===== config.mk =====
export PLATFORM = ihp-sg13g2
export DESIGN_NAME = spi_arbiter
export DESIGN_NICKNAME = d
export VERILOG_FILES = /design/src/rtl/spi_arbiter.sv
export SDC_FILE = /design/constraint.sdc
export NUM_CORES = 1
export LEC_CHECK = 0
export ABC_AREA = 1
export ABC_CLOCK_PERIOD_IN_PS = 2100
export BUFFER_PORTS_ARGS = -buffer_cell sg13g2_buf_2
export CAP_MARGIN = 10
export CORE_MARGIN = 25
export CORE_UTILIZATION = 50
export DETAILED_ROUTE_END_ITERATION = 10
export PLACE_DENSITY = 0.78
export SLEW_MARGIN = 20
export SYNTH_ARGS = -nofsm -noshare
export SYNTH_HDL_FRONTEND = slang
export SYNTH_SLANG_ARGS = --single-unit

===== constraint.sdc =====
create_clock -name clk_i -period 2.1 [get_ports clk_i]
set_clock_uncertainty 0.05 [all_clocks]
set_input_delay 0.105 -clock clk_i [delete_from_list [all_inputs] [get_ports clk_i]]
set_output_delay 0.105 -clock clk_i [all_outputs]
set_load 0.05 [all_outputs]

===== src/rtl/spi_arbiter.sv =====
// Two-requester round-robin arbiter in front of a single-byte SPI master core.
// The winner owns its slave select for a whole burst of 1..16 bytes.
module spi_arbiter #(
    parameter int CS_SETUP = 2,
    parameter int CS_HOLD  = 2
) (
    input  logic        clk_i,
    input  logic        rst_ni,
    input  logic [1:0]  req_i,
    input  logic [7:0]  len_i,
    output logic [1:0]  gnt_o,
    input  logic [15:0] tx_data_i,
    input  logic [1:0]  tx_valid_i,
    output logic [1:0]  tx_ready_o,
    output logic [7:0]  rx_data_o,
    output logic [1:0]  rx_valid_o,
    output logic [1:0]  done_o,
    output logic [7:0]  spi_din_o,
    output logic        spi_start_o,
    input  logic [7:0]  spi_dout_i,
    input  logic        spi_done_tick_i,
    input  logic        spi_ready_i,
    output logic [1:0]  ss_n_o
);

    localparam logic [3:0] SETUP_CNT = 4'(CS_SETUP);
    localparam logic [3:0] HOLD_CNT  = 4'(CS_HOLD);

    typedef enum logic [2:0] {IDLE, SETUP, LOAD, XFER, HOLD} state_t;

    state_t     state_reg;
    logic       sel_reg;
    logic       ptr_reg;
    logic [3:0] cnt_reg;
    logic [4:0] rem_reg;
    logic [1:0] gnt_reg;
    logic [1:0] ss_n_reg;
    logic [1:0] tx_ready_reg;
    logic [1:0] rx_valid_reg;
    logic [1:0] done_reg;
    logic       spi_start_reg;
    logic [7:0] spi_din_reg;
    logic [7:0] rx_data_reg;

    logic [4:0] len_bytes [2];
    logic [7:0] byte_arr  [2];

    // A length field of zero encodes a 16-byte burst.
    genvar gi;
    generate
        for (gi = 0; gi < 2; gi++) begin : g_req
            assign len_bytes[gi] = (len_i[4*gi +: 4] == 4'd0) ? 5'd16 : {1'b0, len_i[4*gi +: 4]};
            assign byte_arr[gi]  = tx_data_i[8*gi +: 8];
        end
    endgenerate

    logic       win;
    logic [1:0] win_oh;
    logic [1:0] sel_oh;
    logic       handshake;

    always_comb begin
        win = req_i[1];
        if (req_i == 2'b11) begin
            win = ~ptr_reg;
        end
    end

    assign win_oh    = win ? 2'b10 : 2'b01;
    assign sel_oh    = sel_reg ? 2'b10 : 2'b01;
    assign handshake = |(tx_valid_i & tx_ready_reg & sel_oh);

    always_ff @(posedge clk_i or negedge rst_ni) begin
        if (!rst_ni) begin
            state_reg     <= IDLE;
            sel_reg       <= 1'b0;
            ptr_reg       <= 1'b1;
            cnt_reg       <= '0;
            rem_reg       <= '0;
            gnt_reg       <= '0;
            ss_n_reg      <= 2'b11;
            tx_ready_reg  <= '0;
            rx_valid_reg  <= '0;
            done_reg      <= '0;
            spi_start_reg <= 1'b0;
            spi_din_reg   <= '0;
            rx_data_reg   <= '0;
        end else begin
            spi_start_reg <= 1'b0;
            rx_valid_reg  <= '0;
            done_reg      <= '0;
            case (state_reg)
                IDLE: begin
                    if (|req_i) begin
                        sel_reg   <= win;
                        rem_reg   <= len_bytes[win];
                        gnt_reg   <= win_oh;
                        ss_n_reg  <= ~win_oh;
                        cnt_reg   <= SETUP_CNT;
                        state_reg <= SETUP;
                    end
                end
                SETUP: begin
                    if (cnt_reg > 4'd1) begin
                        cnt_reg <= cnt_reg - 4'd1;
                    end else if (spi_ready_i) begin
                        tx_ready_reg <= sel_oh;
                        state_reg    <= LOAD;
                    end
                end
                LOAD: begin
                    if (handshake) begin
                        spi_din_reg   <= byte_arr[sel_reg];
                        spi_start_reg <= 1'b1;
                        tx_ready_reg  <= '0;
                        state_reg     <= XFER;
                    end else begin
                        tx_ready_reg <= spi_ready_i ? sel_oh : 2'b00;
                    end
                end
                XFER: begin
                    if (spi_done_tick_i) begin
                        rx_data_reg  <= spi_dout_i;
                        rx_valid_reg <= sel_oh;
                        rem_reg      <= rem_reg - 5'd1;
                        if (rem_reg == 5'd1) begin
                            cnt_reg   <= HOLD_CNT;
                            state_reg <= HOLD;
                        end else begin
                            tx_ready_reg <= spi_ready_i ? sel_oh : 2'b00;
                            state_reg    <= LOAD;
                        end
                    end
                end
                HOLD: begin
                    if (cnt_reg > 4'd1) begin
                        cnt_reg <= cnt_reg - 4'd1;
                    end else begin
                        // Returning through IDLE guarantees one all-deselected cycle between bursts.
                        ss_n_reg  <= 2'b11;
                        gnt_reg   <= '0;
                        done_reg  <= sel_oh;
                        ptr_reg   <= sel_reg;
                        state_reg <= IDLE;
                    end
                end
                default: state_reg <= IDLE;
            endcase
        end
    end

    assign gnt_o       = gnt_reg;
    assign ss_n_o      = ss_n_reg;
    assign tx_ready_o  = tx_ready_reg;
    assign rx_valid_o  = rx_valid_reg;
    assign done_o      = done_reg;
    assign spi_start_o = spi_start_reg;
    assign spi_din_o   = spi_din_reg;
    assign rx_data_o   = rx_data_reg;

endmodule


# == Yosys cells after proc, flatten, opt, wreduce, memory -nomap -nowiden ==
# Index checks and enable logic that the tools add are counted.
# totals
in_bits,40
ff_bits,41
word_cells,105
output_inout_bits,27
# op_classes
muxes,46
reduce_logical,19
n_eq_ne,15
magnitude_cmp,3
add_sub_neg,2
bitwise_logic,7
# ops
operator,count
$mux W5,7
$mux W2,16
$mux W8,3
$mux W3,7
$mux W4,4
$ne A2 B2 Y1 const B,8
$pmux W3 S5,1
$pmux W4 S3,1
$pmux W5 S2,1
$reduce_and A5 Y1,2
$logic_not A4 Y1,2
$pmux W2 S2,2
$reduce_and A2 Y1,4
$eq A3 B2 Y1 const B,2
$pmux W2 S3,1
$reduce_and A3 Y1,2
$reduce_and A6 Y1,1
$reduce_bool A3 Y1,2
$reduce_or A2 Y1,3
$eq A5 B1 Y1 const B,1
$sub A5 B1 Y5 const B,1
$and A2 B2 Y2,2
$ge A2 B2 Y1 const B,2
$gt A4 B1 Y1 const B,1
other kinds (11),16

# == Longest topological paths before layout ==
# Gate-level depths: netlist of run 1.
# depth
depth_word,8
mapped_depth,10
depth_no_buf,10

# == Least setup slack after synthesis of run 1 ==
# Ideal clock, no wire load.
# synth_timing
kind,register -> register
start,"register tx_ready_reg[1], in the netlist tx_ready_o[1]"
end,"register spi_din_reg[0], in the netlist spi_din_o[0]"
stages_incl_launch_ff,6
setup_time_ns,0.128
period_less_slack_ns,0.971
required_ns,1.922
arrival_time_ns,0.793
slack_ns,1.129
cell_sequence,dfrbpq_1 > nand3_1 > nand2_1 > nand2_2 > buf_4 > o21ai_1
# synth_via
elab_chain_cells,4
# synth_lines
element,line,rtl
start: declaration,38,logic [1:0] tx_ready_reg;
start signal: assignment,107,tx_ready_reg <= sel_oh;
start signal: assignment,118,tx_ready_reg <= spi_ready_i ? sel_oh : 2'b00;
start signal: assignment,130,tx_ready_reg <= spi_ready_i ? sel_oh : 2'b00;
$and A2 B2 Y2 (2 in series),71,assign handshake = |(tx_valid_i & tx_ready_reg & sel_oh);
$reduce_or A2 Y1,71,
$reduce_and A2 Y1 (no line),--,
end signal: assignment,113,spi_din_reg <= byte_arr[sel_reg];
end: declaration,42,logic [7:0] spi_din_reg;
# Every way passes these cells.
# A chain may end at the register's enable or synchronous reset.

# == Worst setup path after layout of run 1 ==
# layout_timing
start,register state_reg[1]
end,register rem_reg[1]
# layout_via
elab_chain_cells,3
# layout_lines
element,line,rtl
start: declaration,31,state_t state_reg;
start signal: assignment,75,state_reg <= IDLE;
start signal: assignment,100,state_reg <= SETUP;
start signal: assignment,108,state_reg <= LOAD;
$eq A3 B2 Y1 or $logic_not A3 Y1 (tied branches),92,case (state_reg)
$ne A2 B2 Y1 (no line) or $reduce_bool A2 Y1 (tied branches),--,
$reduce_and A3 Y1 (no line),--,
end signal: assignment,96,rem_reg <= len_bytes[win];
end signal: assignment,125,rem_reg <= rem_reg - 5'd1;
end: declaration,35,logic [4:0] rem_reg;
# Several ways; a longest one is shown, not always the timed one.

==> results of run 1 <==
## critical path, stage by stage (launching register included)
cell      delay (ns)
dfrbpq_1        0.22
inv_4           0.04
nor2_2          0.04
nand2_2         0.06
buf_1           0.17
nor2_2          0.07
inv_2           0.04
nand2_2         0.07
nor2_2          0.15
nand3_1         0.11
nand2_1         0.04
## layer usage
layer	share of wire	global-route usage	up-vias
Metal5	0.0018	0	-
Metal4	0.023	0	4
Metal3	0.44	0.0900	40
Metal2	0.54	0.145	824
Metal1	-	-	1029
## cell families after synthesis
kind of cell,count (synthesis)
compound gates,31
buf+inv,29
xor+xnor,4
mux,8
simple gates,137
flops,41
## per-stage QoR
step / utilization / total power [mW] / hold slack [ns] / area, um^2 / setup slack, ns
finish: 0.658 / 3.40 / 0.0238 / 4750 / 0.922
global route: 0.658 / 3.62 / 0.00548 / 4750 / 0.785
CTS: 0.644 / 3.41 / 0.00460 / 4650 / 0.922
detailed placement: 0.621 / 3.06 / 0.232 / 4490 / 0.919
global placement: 0.621 / 3.04 / 0.227 / 4490 / 0.975
floorplan: - / 2.68 / 0.152 / 3840 / 1.13
## placed cells by master, fill, tap and decap left out, types with 6 or more instances in the layout
cell type	n
nand2_2	6
buf_2	66
nor2_1	19
mux2_1	8
nand3_1	21
inv_1	27
buf_4	9
buf_1	13
dlygate4sd3_1	6
nand2b_1	11
nand2_1	61
o21ai_1	26
dfrbpq_1	41
## worst max-delay path by stage
| stage | start | end | slack (ns) |
|---|---|---|---|
| finish | state_reg[1] | rem_reg[1] | 0.92 |
| global route | state_reg[1] | rem_reg[1] | 0.79 |
| CTS | state_reg[1] | rem_reg[4] | 0.92 |
| detailed placement | state_reg[1] | rem_reg[2] | 0.92 |
| global placement | state_reg[1] | rem_reg[4] | 0.97 |
| floorplan | tx_ready_o[1] | spi_din_o[0] | 1.13 |
## timing repair
action                                 CTS  global route
endpoints found under the hold margin    0             6
setup buffers                            0             0
hold buffers                             0             6
setup endpoints to repair                0             0
## power groups by stage
stage,clock (mW),sequential (mW),combinational (mW)
finish,0.346,1.64,1.41
global route,0.391,1.67,1.55
CTS,0.357,1.64,1.41
detailed placement,0,1.65,1.41
global placement,0,1.65,1.39
floorplan,0,1.93,0.747
## cell type report
cell class	count	share of cell area
flip-flops and latches	41	0.423
multi-input cells	180	0.342
repair buffers	85	0.166
inverters	25	0.0328
clock buffers	9	0.0275
clock inverters	7	0.00802
==> results by group, run 1 <==
Run status
  – Outcome: completed

Logic synthesis
  – Cell variety after synth: 24
  – Top-area cell type share of the netlist area: 0.524
  – Synthesized area: between 3000 and 4000 um^2
  – Post-synthesis register bit count: slightly above 40
  – Largest family of logic cells by synthesized area: simple AND/OR/NAND/NOR gates
  – XOR/XNOR share of the synthesized area: 0.0151
  – Synth warn: 1
  – Cells after Synth: 250
  – Register area share after synthesis: 0.524
  – Post-synthesis average cell area: roughly 15 um^2
  – Commonest cells post-synth: nand2_1 (61), dfrbpq_1 (41), o21ai_1 (26), nand3_1 (21), inv_1 (20)
  – Top-count cell post-synth: nand2_1
  – Mux cell area share after synthesis: 0.0378
  – Complex-gate fraction of the synthesized area: 0.0733
  – Simple-gate area share of the yosys netlist: 0.298
  – Syn Nets: 290
  – Synth area leaders: dfrbpq_1 (52%), nand2_1 (12%), o21ai_1 (6.1%), nand3_1 (5.0%), mux2_1 (3.8%)
  – Yosys top cell by area: dfrbpq_1
  – Most common flop cell mapped by yosys: dfrbpq_1

Clock network
  – CTS tree: done
  – CTS Buffer Depth: 2
  – PostCTS Resize Cnt: 0
  – Clk Latency, worst-skew pair: 0.23 ns
  – CTS clock-pin slew for the worst setup and hold paths: 0.04 ns
  – Clock sink count: 41
  – Total CTS buffers: 9
  – Root Driver: buf_4
  – H-tree levels: 3

Route
  – WL Metal4: approximately 180 um
  – Via density: about 5.5
  – Final wirelength: about 8000 um
  – Routed Antenna Nets: 0
  – First-iteration detailed-routing DRC count: between 70 and 80
  – Routed via count: ~1900
  – Metal3 WL post-DR: 3410 um
  – Drt wl/cell: 22.5 um
  – Drt drc: 0
  – WL Metal2: about 4200 um
  – DR pass1 iterations: 5

Layout
  – Ant. Diodes: 0
  – Area of the multi-input gates: between 1500 and 2000 um^2
  – # fillers: 370
  – Area growth from synthesis to layout: 23.9%
  – Layout cell share with drive strength beyond 1: 0.268
  – Final #Nets: approximately 380
  – Final Non-Filler Cells: between 300 and 400
  – Sequential cell area: about 2000 um^2

Worst setup path
  – R2R depth: 10
  – Worst Path Max Fanout: 8
  – R2r setup slk: between 0.9 and 1 ns
  – Crit. End Element: register
  – CP required: around 2.2 ns
  – Critical Path AT: between 1 and 1.5 ns
  – WS Path Type: register to register
  – R2r endpoint: rem_reg[1]
  – Origin of the critical flop-to-flop path: state_reg[1]
  – Type of origin of the critical path: register

Power
  – Peak VDD IR: 6.14 mV
  – Comb pwr share: 0.415
  – Sequential share of power: 0.483
  – Int Pwr: roughly 2.2 mW
  – Switching power: around 1.2 mW
  – Clock power share: 0.102
  – Leak pwr: roughly 180 nW
  – Switch share: 0.362
  – Power Density: roughly 710 nW/um^2

Global route
  – Largest net degree at the start of global routing: 9
  – First-pass GRT wire length: about 12000 um
  – Initial antenna violation count: 0
  – GRT overflow: 0
  – Vias in the first global route: slightly below 2000
  – GRT Overall Usage: 0.0573

Placed design
  – Placer congestion estimate: roughly 0.55
  – Inst Count DP: 325
  – DP Wirelength: between 6000 and 7000 um
  – Port bufs: 66

STA
  – Final Max Slew Viols: 0
  – Crit path time final: 1.18 ns
  – Final hold vios: 0
  – Worst slew pin tran: about 0.22 ns
  – Fin crit share: 0.561
  – Relative slew slack: 0.911
  – Final setup vio count: 0
  – RSZ-0062 raised after global routing: false
  – FMAX: ~850 MHz
  – Setup TNS: 0 ns
  – Max-fanout violation count: 0

Floorplanning
  – Well Taps: 0
  – Ports: between 60 and 70
  – Die Ht: around 140 um
  – Die W: around 140 um
  – Die area: between 15000 and 20000 um^2
  – # rows: 22
  – Core area: roughly 7200 um^2
  – Starting Density: 0.531

Hold path
  – WHS Endpoint: rx_data_o[2]
  – Worst hold start: spi_dout_i[2]
  – Hold Crit Depth: 2
  – HP Class: input port to register

Flow run
  – Max_cap viols: 0
(Power assumes the default switching activity.)
==> inputs of run 2 (changes only) <==
--- a/config.mk
+++ b/config.mk
@@ -6,7 +6,7 @@
 export NUM_CORES = 1
 export LEC_CHECK = 0
 export ABC_AREA = 1
-export ABC_CLOCK_PERIOD_IN_PS = 2100
+export ABC_CLOCK_PERIOD_IN_PS = 1200
 export BUFFER_PORTS_ARGS = -buffer_cell sg13g2_buf_2
 export CAP_MARGIN = 10
 export CORE_MARGIN = 25
==> constraint.sdc (replaced) <==
create_clock -name clk_i -period 1.2 [get_ports clk_i]
set_clock_uncertainty 0.05 [all_clocks]
set_input_delay 0.06 -clock clk_i [delete_from_list [all_inputs] [get_ports clk_i]]
set_output_delay 0.06 -clock clk_i [all_outputs]
set_load 0.05 [all_outputs]
==> run 2 against run 1 <==
Count of clock-buffer cells in the layout unchanged. Worst setup slack worse by 0.80 ns. Wire length down 0.72%. Combinational power up 75%. First-iteration DRC count down 13%. Sequential share of layout area down 0.67 points. Non-clock buffer count up 5. Utilization up 1.1 points. Final cell count up 1.4%. Cell area up 1.6%. Hold slack worse by 0.0092 ns. Critical endpoint is now rx_data_o[6].
==> results by group, run 2 (same netlist as run 1, synthesis figures left out) <==
Route
  – Routed Antenna Nets: 0
  – Final wirelength: ~7700 um
  – Drt drc: 0
  – Drt wl/cell: around 22 um
  – Via density: about 5.2
  – First-iteration detailed-routing DRC count: 63
  – DR pass1 iterations: 4
  – Routed via count: between 1500 and 2000

Worst setup path
  – Critical Path AT: around 1.1 ns
  – Origin of the critical flop-to-flop path: state_reg[1]
  – Worst Path Max Fanout: 8
  – WS Path Type: register to register
  – Type of origin of the critical path: register
  – CP startpoint: state_reg[1]
  – Crit. End Element: register
  – CP required: 1.25 ns

Power
  – Switching power: 2.14 mW
  – Leak pwr: between 150 and 200 nW
  – Peak VDD IR: approximately 15 mV
  – Total power: 5.94 mW
  – Clock power share: 0.100
  – Power Density: 1230 nW/um^2
  – Int Pwr: around 3.8 mW
  – Comb pwr share: 0.415
  – Switch share: 0.359
  – Sequential share of power: 0.484

Flow run
  – Max_cap viols: 0

STA
  – Fin crit share: 0.902
  – Final hold vios: 0
  – Final Max Slew Viols: 0
  – Max-fanout violation count: 0
  – Worst slew pin tran: around 0.21 ns
  – FMAX: 924 MHz
  – Relative slew slack: 0.916
  – Setup TNS: 0 ns
  – RSZ-0062 raised after global routing: false
  – Crit path time final: 1.08 ns
  – Final setup vio count: 0
  – Final Hold Slack: between 0.01 and 0.015 ns

Layout
  – Final #Nets: between 300 and 400
  – Ant. Diodes: 0
  – Area growth from synthesis to layout: 25.9%
  – Final core occ: 0.668
  – Most frequent cells in the layout: buf_2 (67), nand2_1 (61), dfrbpq_1 (41)
  – Most common cell after layout, fill and taps aside: buf_2
  – Layout cell share with drive strength beyond 1: 0.273

Clock network
  – Total CTS buffers: 9
  – Root Driver: buf_4
  – H-tree levels: 3
  – Clk Latency, worst-skew pair: 0.22 ns
  – Post-CTS Setup Repair Bufs: 0
  – CTS clock-pin slew for the worst setup and hold paths: 0.04 ns
  – CTS tree: done
  – Clock sink count: 41
  – CTS Buffer Depth: 2

Hold path
  – Worst hold start: tx_data_i[15]
  – HP Class: input port to register

Global route
  – Largest net degree at the start of global routing: 9
  – Vias in the first global route: just under 2000
  – GRT Overall Usage: 0.0556
  – GRT overflow: 0
  – First-pass GRT wire length: approximately 12000 um
  – Initial antenna violation count: 0

Floorplanning
  – Ports: 67
  – Die W: between 100 and 150 um
  – Core area: 7220 um^2
  – # rows: 22
  – Die area: 18900 um^2
  – Die Ht: ~140 um
  – Well Taps: 0
  – Starting Density: 0.531

Placed design
  – Placer congestion estimate: around 0.54
  – Port bufs: 66
  – DP Wirelength: 6330 um

Run status
  – Outcome: completed
## run 2: routing by layer
layer   vias up  wire, um  track usage
Metal1     1036         -            -
Metal3       12      3320       0.0880
Metal4        0        44            0
Metal5        -         0            0
Metal2      765      4390        0.140
## run 2: area by class of cell
| cell class | count | area (um^2) |
|---|---|---|
| Timing Repair Buffer | 90 | 864 |
| Clock inverter | 7 | 38.1 |
| Sequential cell | 41 | 2010 |
| Clock buffer | 9 | 131 |
| Fill cell | 356 | 2400 |
| Multi-Input combinational cell | 180 | 1630 |
| Inverter | 25 | 156 |
## run 2: stage by stage
step | cells | setup WS (ns) | instance area [um^2]
floorplan | 250 | 0.229 | 3840
global placement | 327 | 0.148 | 4500
detailed placement | 327 | 0.0953 | 4500
CTS | 351 | 0.0854 | 4800
global route | 352 | 0.00293 | 4830
finish | 352 | 0.118 | 4830
## run 2: power by group through the flow
stage	registers, mW	logic, mW	clock network, mW
after CTS	2.88	2.48	0.614
after global routing	2.93	2.73	0.665
after global placement	2.89	2.43	0
final	2.88	2.47	0.597
after detailed placement	2.90	2.46	0
after floorplan	3.38	1.31	0
## run 2: worst paths after layout
kind | end | slack (ns) | depth (start not counted)
max in group asynchronous | gnt_o[0] | 0.79 | 2
min in group asynchronous | rx_data_o[0] | 0.16 | 2
min reg2reg | spi_din_o[5] | 0.24 | 2
max | rx_data_o[6] | 0.12 | 7
min | spi_din_o[7] | 0.01 | 3
max reg2reg | rx_data_o[6] | 0.12 | 7
## run 2: timing repair
action	in CTS	in global routing
endpoints found under the setup margin	0	7
gates resized for setup	0	2
endpoints found under the hold margin	8	1
hold buffers	8	1
## run 2: critical path, cell delays in order (launching register included)
cell and delay, ns:
dfrbpq_1 0.24, inv_4 0.05, nor2_2 0.06, nand2_2 0.12
inv_4 0.06, nand2_1 0.11, buf_4 0.14, mux2_1 0.13
==> inputs of run 3 (changes only) <==
--- a/config.mk
+++ b/config.mk
@@ -10,9 +10,9 @@
 export BUFFER_PORTS_ARGS = -buffer_cell sg13g2_buf_2
 export CAP_MARGIN = 10
 export CORE_MARGIN = 25
-export CORE_UTILIZATION = 50
+export CORE_UTILIZATION = 53
 export DETAILED_ROUTE_END_ITERATION = 10
-export PLACE_DENSITY = 0.78
+export PLACE_DENSITY = 0.82
 export SLEW_MARGIN = 20
 export SYNTH_ARGS = -nofsm -noshare
 export SYNTH_HDL_FRONTEND = slang
==> run 3 against run 2 <==
Critical path type unchanged. Flip-flop and latch count stayed put. Global-route usage up 0.71 points. Via count up 7.7%. Highest routed layer is now Metal5. Wire length rose by 7.3%. Die area shrank 3.6%. Critical path depth unchanged.
==> results by group, run 3 (same netlist as run 1, synthesis figures left out) <==
Route
  – Routed Antenna Nets: 0
  – Routed via count: 1953
  – Drt wl/cell: 23.4 um
  – DR pass1 iterations: 4
  – Uppermost layer routed: Metal5
  – WL Metal2: roughly 4300 um
  – WL Metal4: a little over 200 um
  – Drt drc: 0
  – Final wirelength: between 8000 and 9000 um
  – Via density: ~5.5
  – First-iteration detailed-routing DRC count: ~110
  – Metal3 WL post-DR: 3730 um

STA
  – RSZ-0062 raised after global routing: false
  – Worst slew pin tran: about 0.24 ns
  – Final setup vio count: 0
  – Setup TNS: 0 ns
  – Crit path time final: 1.08 ns
  – FMAX: 927 MHz
  – Max-fanout violation count: 0
  – Fin crit share: 0.899
  – Final hold vios: 0
  – Relative slew slack: 0.903
  – Final Max Slew Viols: 0

Worst setup path
  – WS Path Type: register to register
  – Crit. End Element: register
  – Critical Path AT: 1.13 ns
  – Cell repeated most along the worst path: inv_4
  – Type of origin of the critical path: register
  – Worst Path Max Fanout: 8
  – Crit path cell chain: inv_4 -> nor2_2 -> nand2_2 -> inv_4 -> nand2_1 -> buf_4 -> mux2_1
  – Crit-path leading delay family: simple AND/OR/NAND/NOR gates
  – Buf+Inv Stages, Crit Path: 3
  – Critical path's slowest cell: dfrbpq_2
  – Slowest stage delay, CP: about 0.22 ns
  – CP required: ~1.3 ns

Clock network
  – H-tree levels: 3
  – Root Driver: buf_4
  – Total CTS buffers: 9
  – CTS clock-pin slew for the worst setup and hold paths: around 0.04 ns
  – Clk Latency, worst-skew pair: roughly 0.22 ns
  – CTS Buffer Depth: 2
  – CTS tree: done
  – Clock sink count: 41

Layout
  – Final core occ: 0.694
  – # fillers: ~330
  – Final #Nets: 390
  – Most frequent cells in the layout: buf_2 (68), nand2_1 (61), dfrbpq_1 (40)
  – Most common cell after layout, fill and taps aside: buf_2
  – Ant. Diodes: 0
  – Area growth from synthesis to layout: 27.2%
  – Layout cell share with drive strength beyond 1: 0.273

Hold path
  – HP Class: input port to register

Global route
  – GRT overflow: 0
  – First-pass GRT wire length: ~12000 um
  – Initial antenna violation count: 0
  – Vias in the first global route: 1955
  – Largest net degree at the start of global routing: 9
  – GRT Overall Usage: 0.0627

Placed design
  – Placer congestion estimate: around 0.57
  – DP Wirelength: 6460 um
  – Port bufs: between 60 and 70

Power
  – Comb pwr share: 0.417
  – Clock power share: 0.101
  – Power Density: 1230 nW/um^2
  – Peak VDD IR: about 10 mV
  – Switching power: 2.18 mW
  – Int Pwr: between 3 and 4 mW
  – Sequential share of power: 0.482
  – Leak pwr: around 170 nW
  – Switch share: 0.364

Run status
  – Outcome: completed

Floorplanning
  – Die W: approximately 140 um
  – Die area: roughly 18000 um^2
  – Ports: 67
  – Well Taps: 0
  – Die Ht: roughly 140 um
  – Starting Density: 0.546
  – Core area: roughly 7000 um^2
  – # rows: 22

Flow run
  – Max_cap viols: 0
run 3: layout make-up:
class	count	area [um^2]	share of cell area
Timing Repair Buffer	93	914	0.187
Sequential cell	41	2010	0.412
Clock inverter	7	38.1	0.00781
Clock buffer	9	131	0.0268
Multi-Input combinational cell	180	1630	0.334
Inverter	25	156	0.0320
run 3: worst min-delay path: cells and delay by family:
family,cells,cell delay (ns)
AO/OA/AOI/OAI,2,0.14
buffers and inverters,1,0.06
run 3: path summary, 6_finish.rpt:
path                       cells after the start           end    startpoint  slack (ns)
min in group asynchronous                      2    cnt_reg[3]        rst_ni        0.32
setup / recovery                               7  rx_data_o[0]  state_reg[1]        0.12
hold / removal                                 3  spi_din_o[1]  tx_data_i[9]        0.02
max in group asynchronous                      4      gnt_o[1]        rst_ni        0.34
hold reg to reg                                2  spi_din_o[6]  spi_din_o[6]        0.24
setup reg to reg                               7  rx_data_o[0]  state_reg[1]        0.12
run 3: power groups by stage:
stage	sequential [mW]	combinational (mW)	clock [mW]
after floorplan	3.38	1.31	0
after global placement	2.89	2.41	0
after detailed placement	2.91	2.46	0
after CTS	2.89	2.50	0.623
after global routing	2.94	2.75	0.670
final	2.89	2.50	0.604
run 3: metal layers:
| layer | up-vias | track usage |
|---|---|---|
| Metal3 | 43 | 0.104 |
| Metal2 | 858 | 0.152 |
| Metal1 | 1049 | - |
| Metal4 | 3 | 0 |
| Metal5 | - | 0 |
run 3: metrics by stage:
step	setup WS, ns	hold slack (ns)	std cells	area, um^2	power [mW]
5_1_grt	0.0253	0.00939	355	4880	6.36
6_report	0.122	0.0170	355	4880	6.00
4_1_cts	0.0430	0.00380	355	4870	6.01
3_5_place_dp	0.0646	0.188	327	4500	5.37
3_3_place_gp	0.0956	0.184	327	4500	5.30
2_1_floorplan	0.229	0.107	250	3840	4.68
run 3: timing repair:
item	CTS	global route
resized for setup	0	3
endpoints found under the setup margin	0	12
hold endpoints to repair	12	0
setup buffers	0	0
hold buffers	12	0
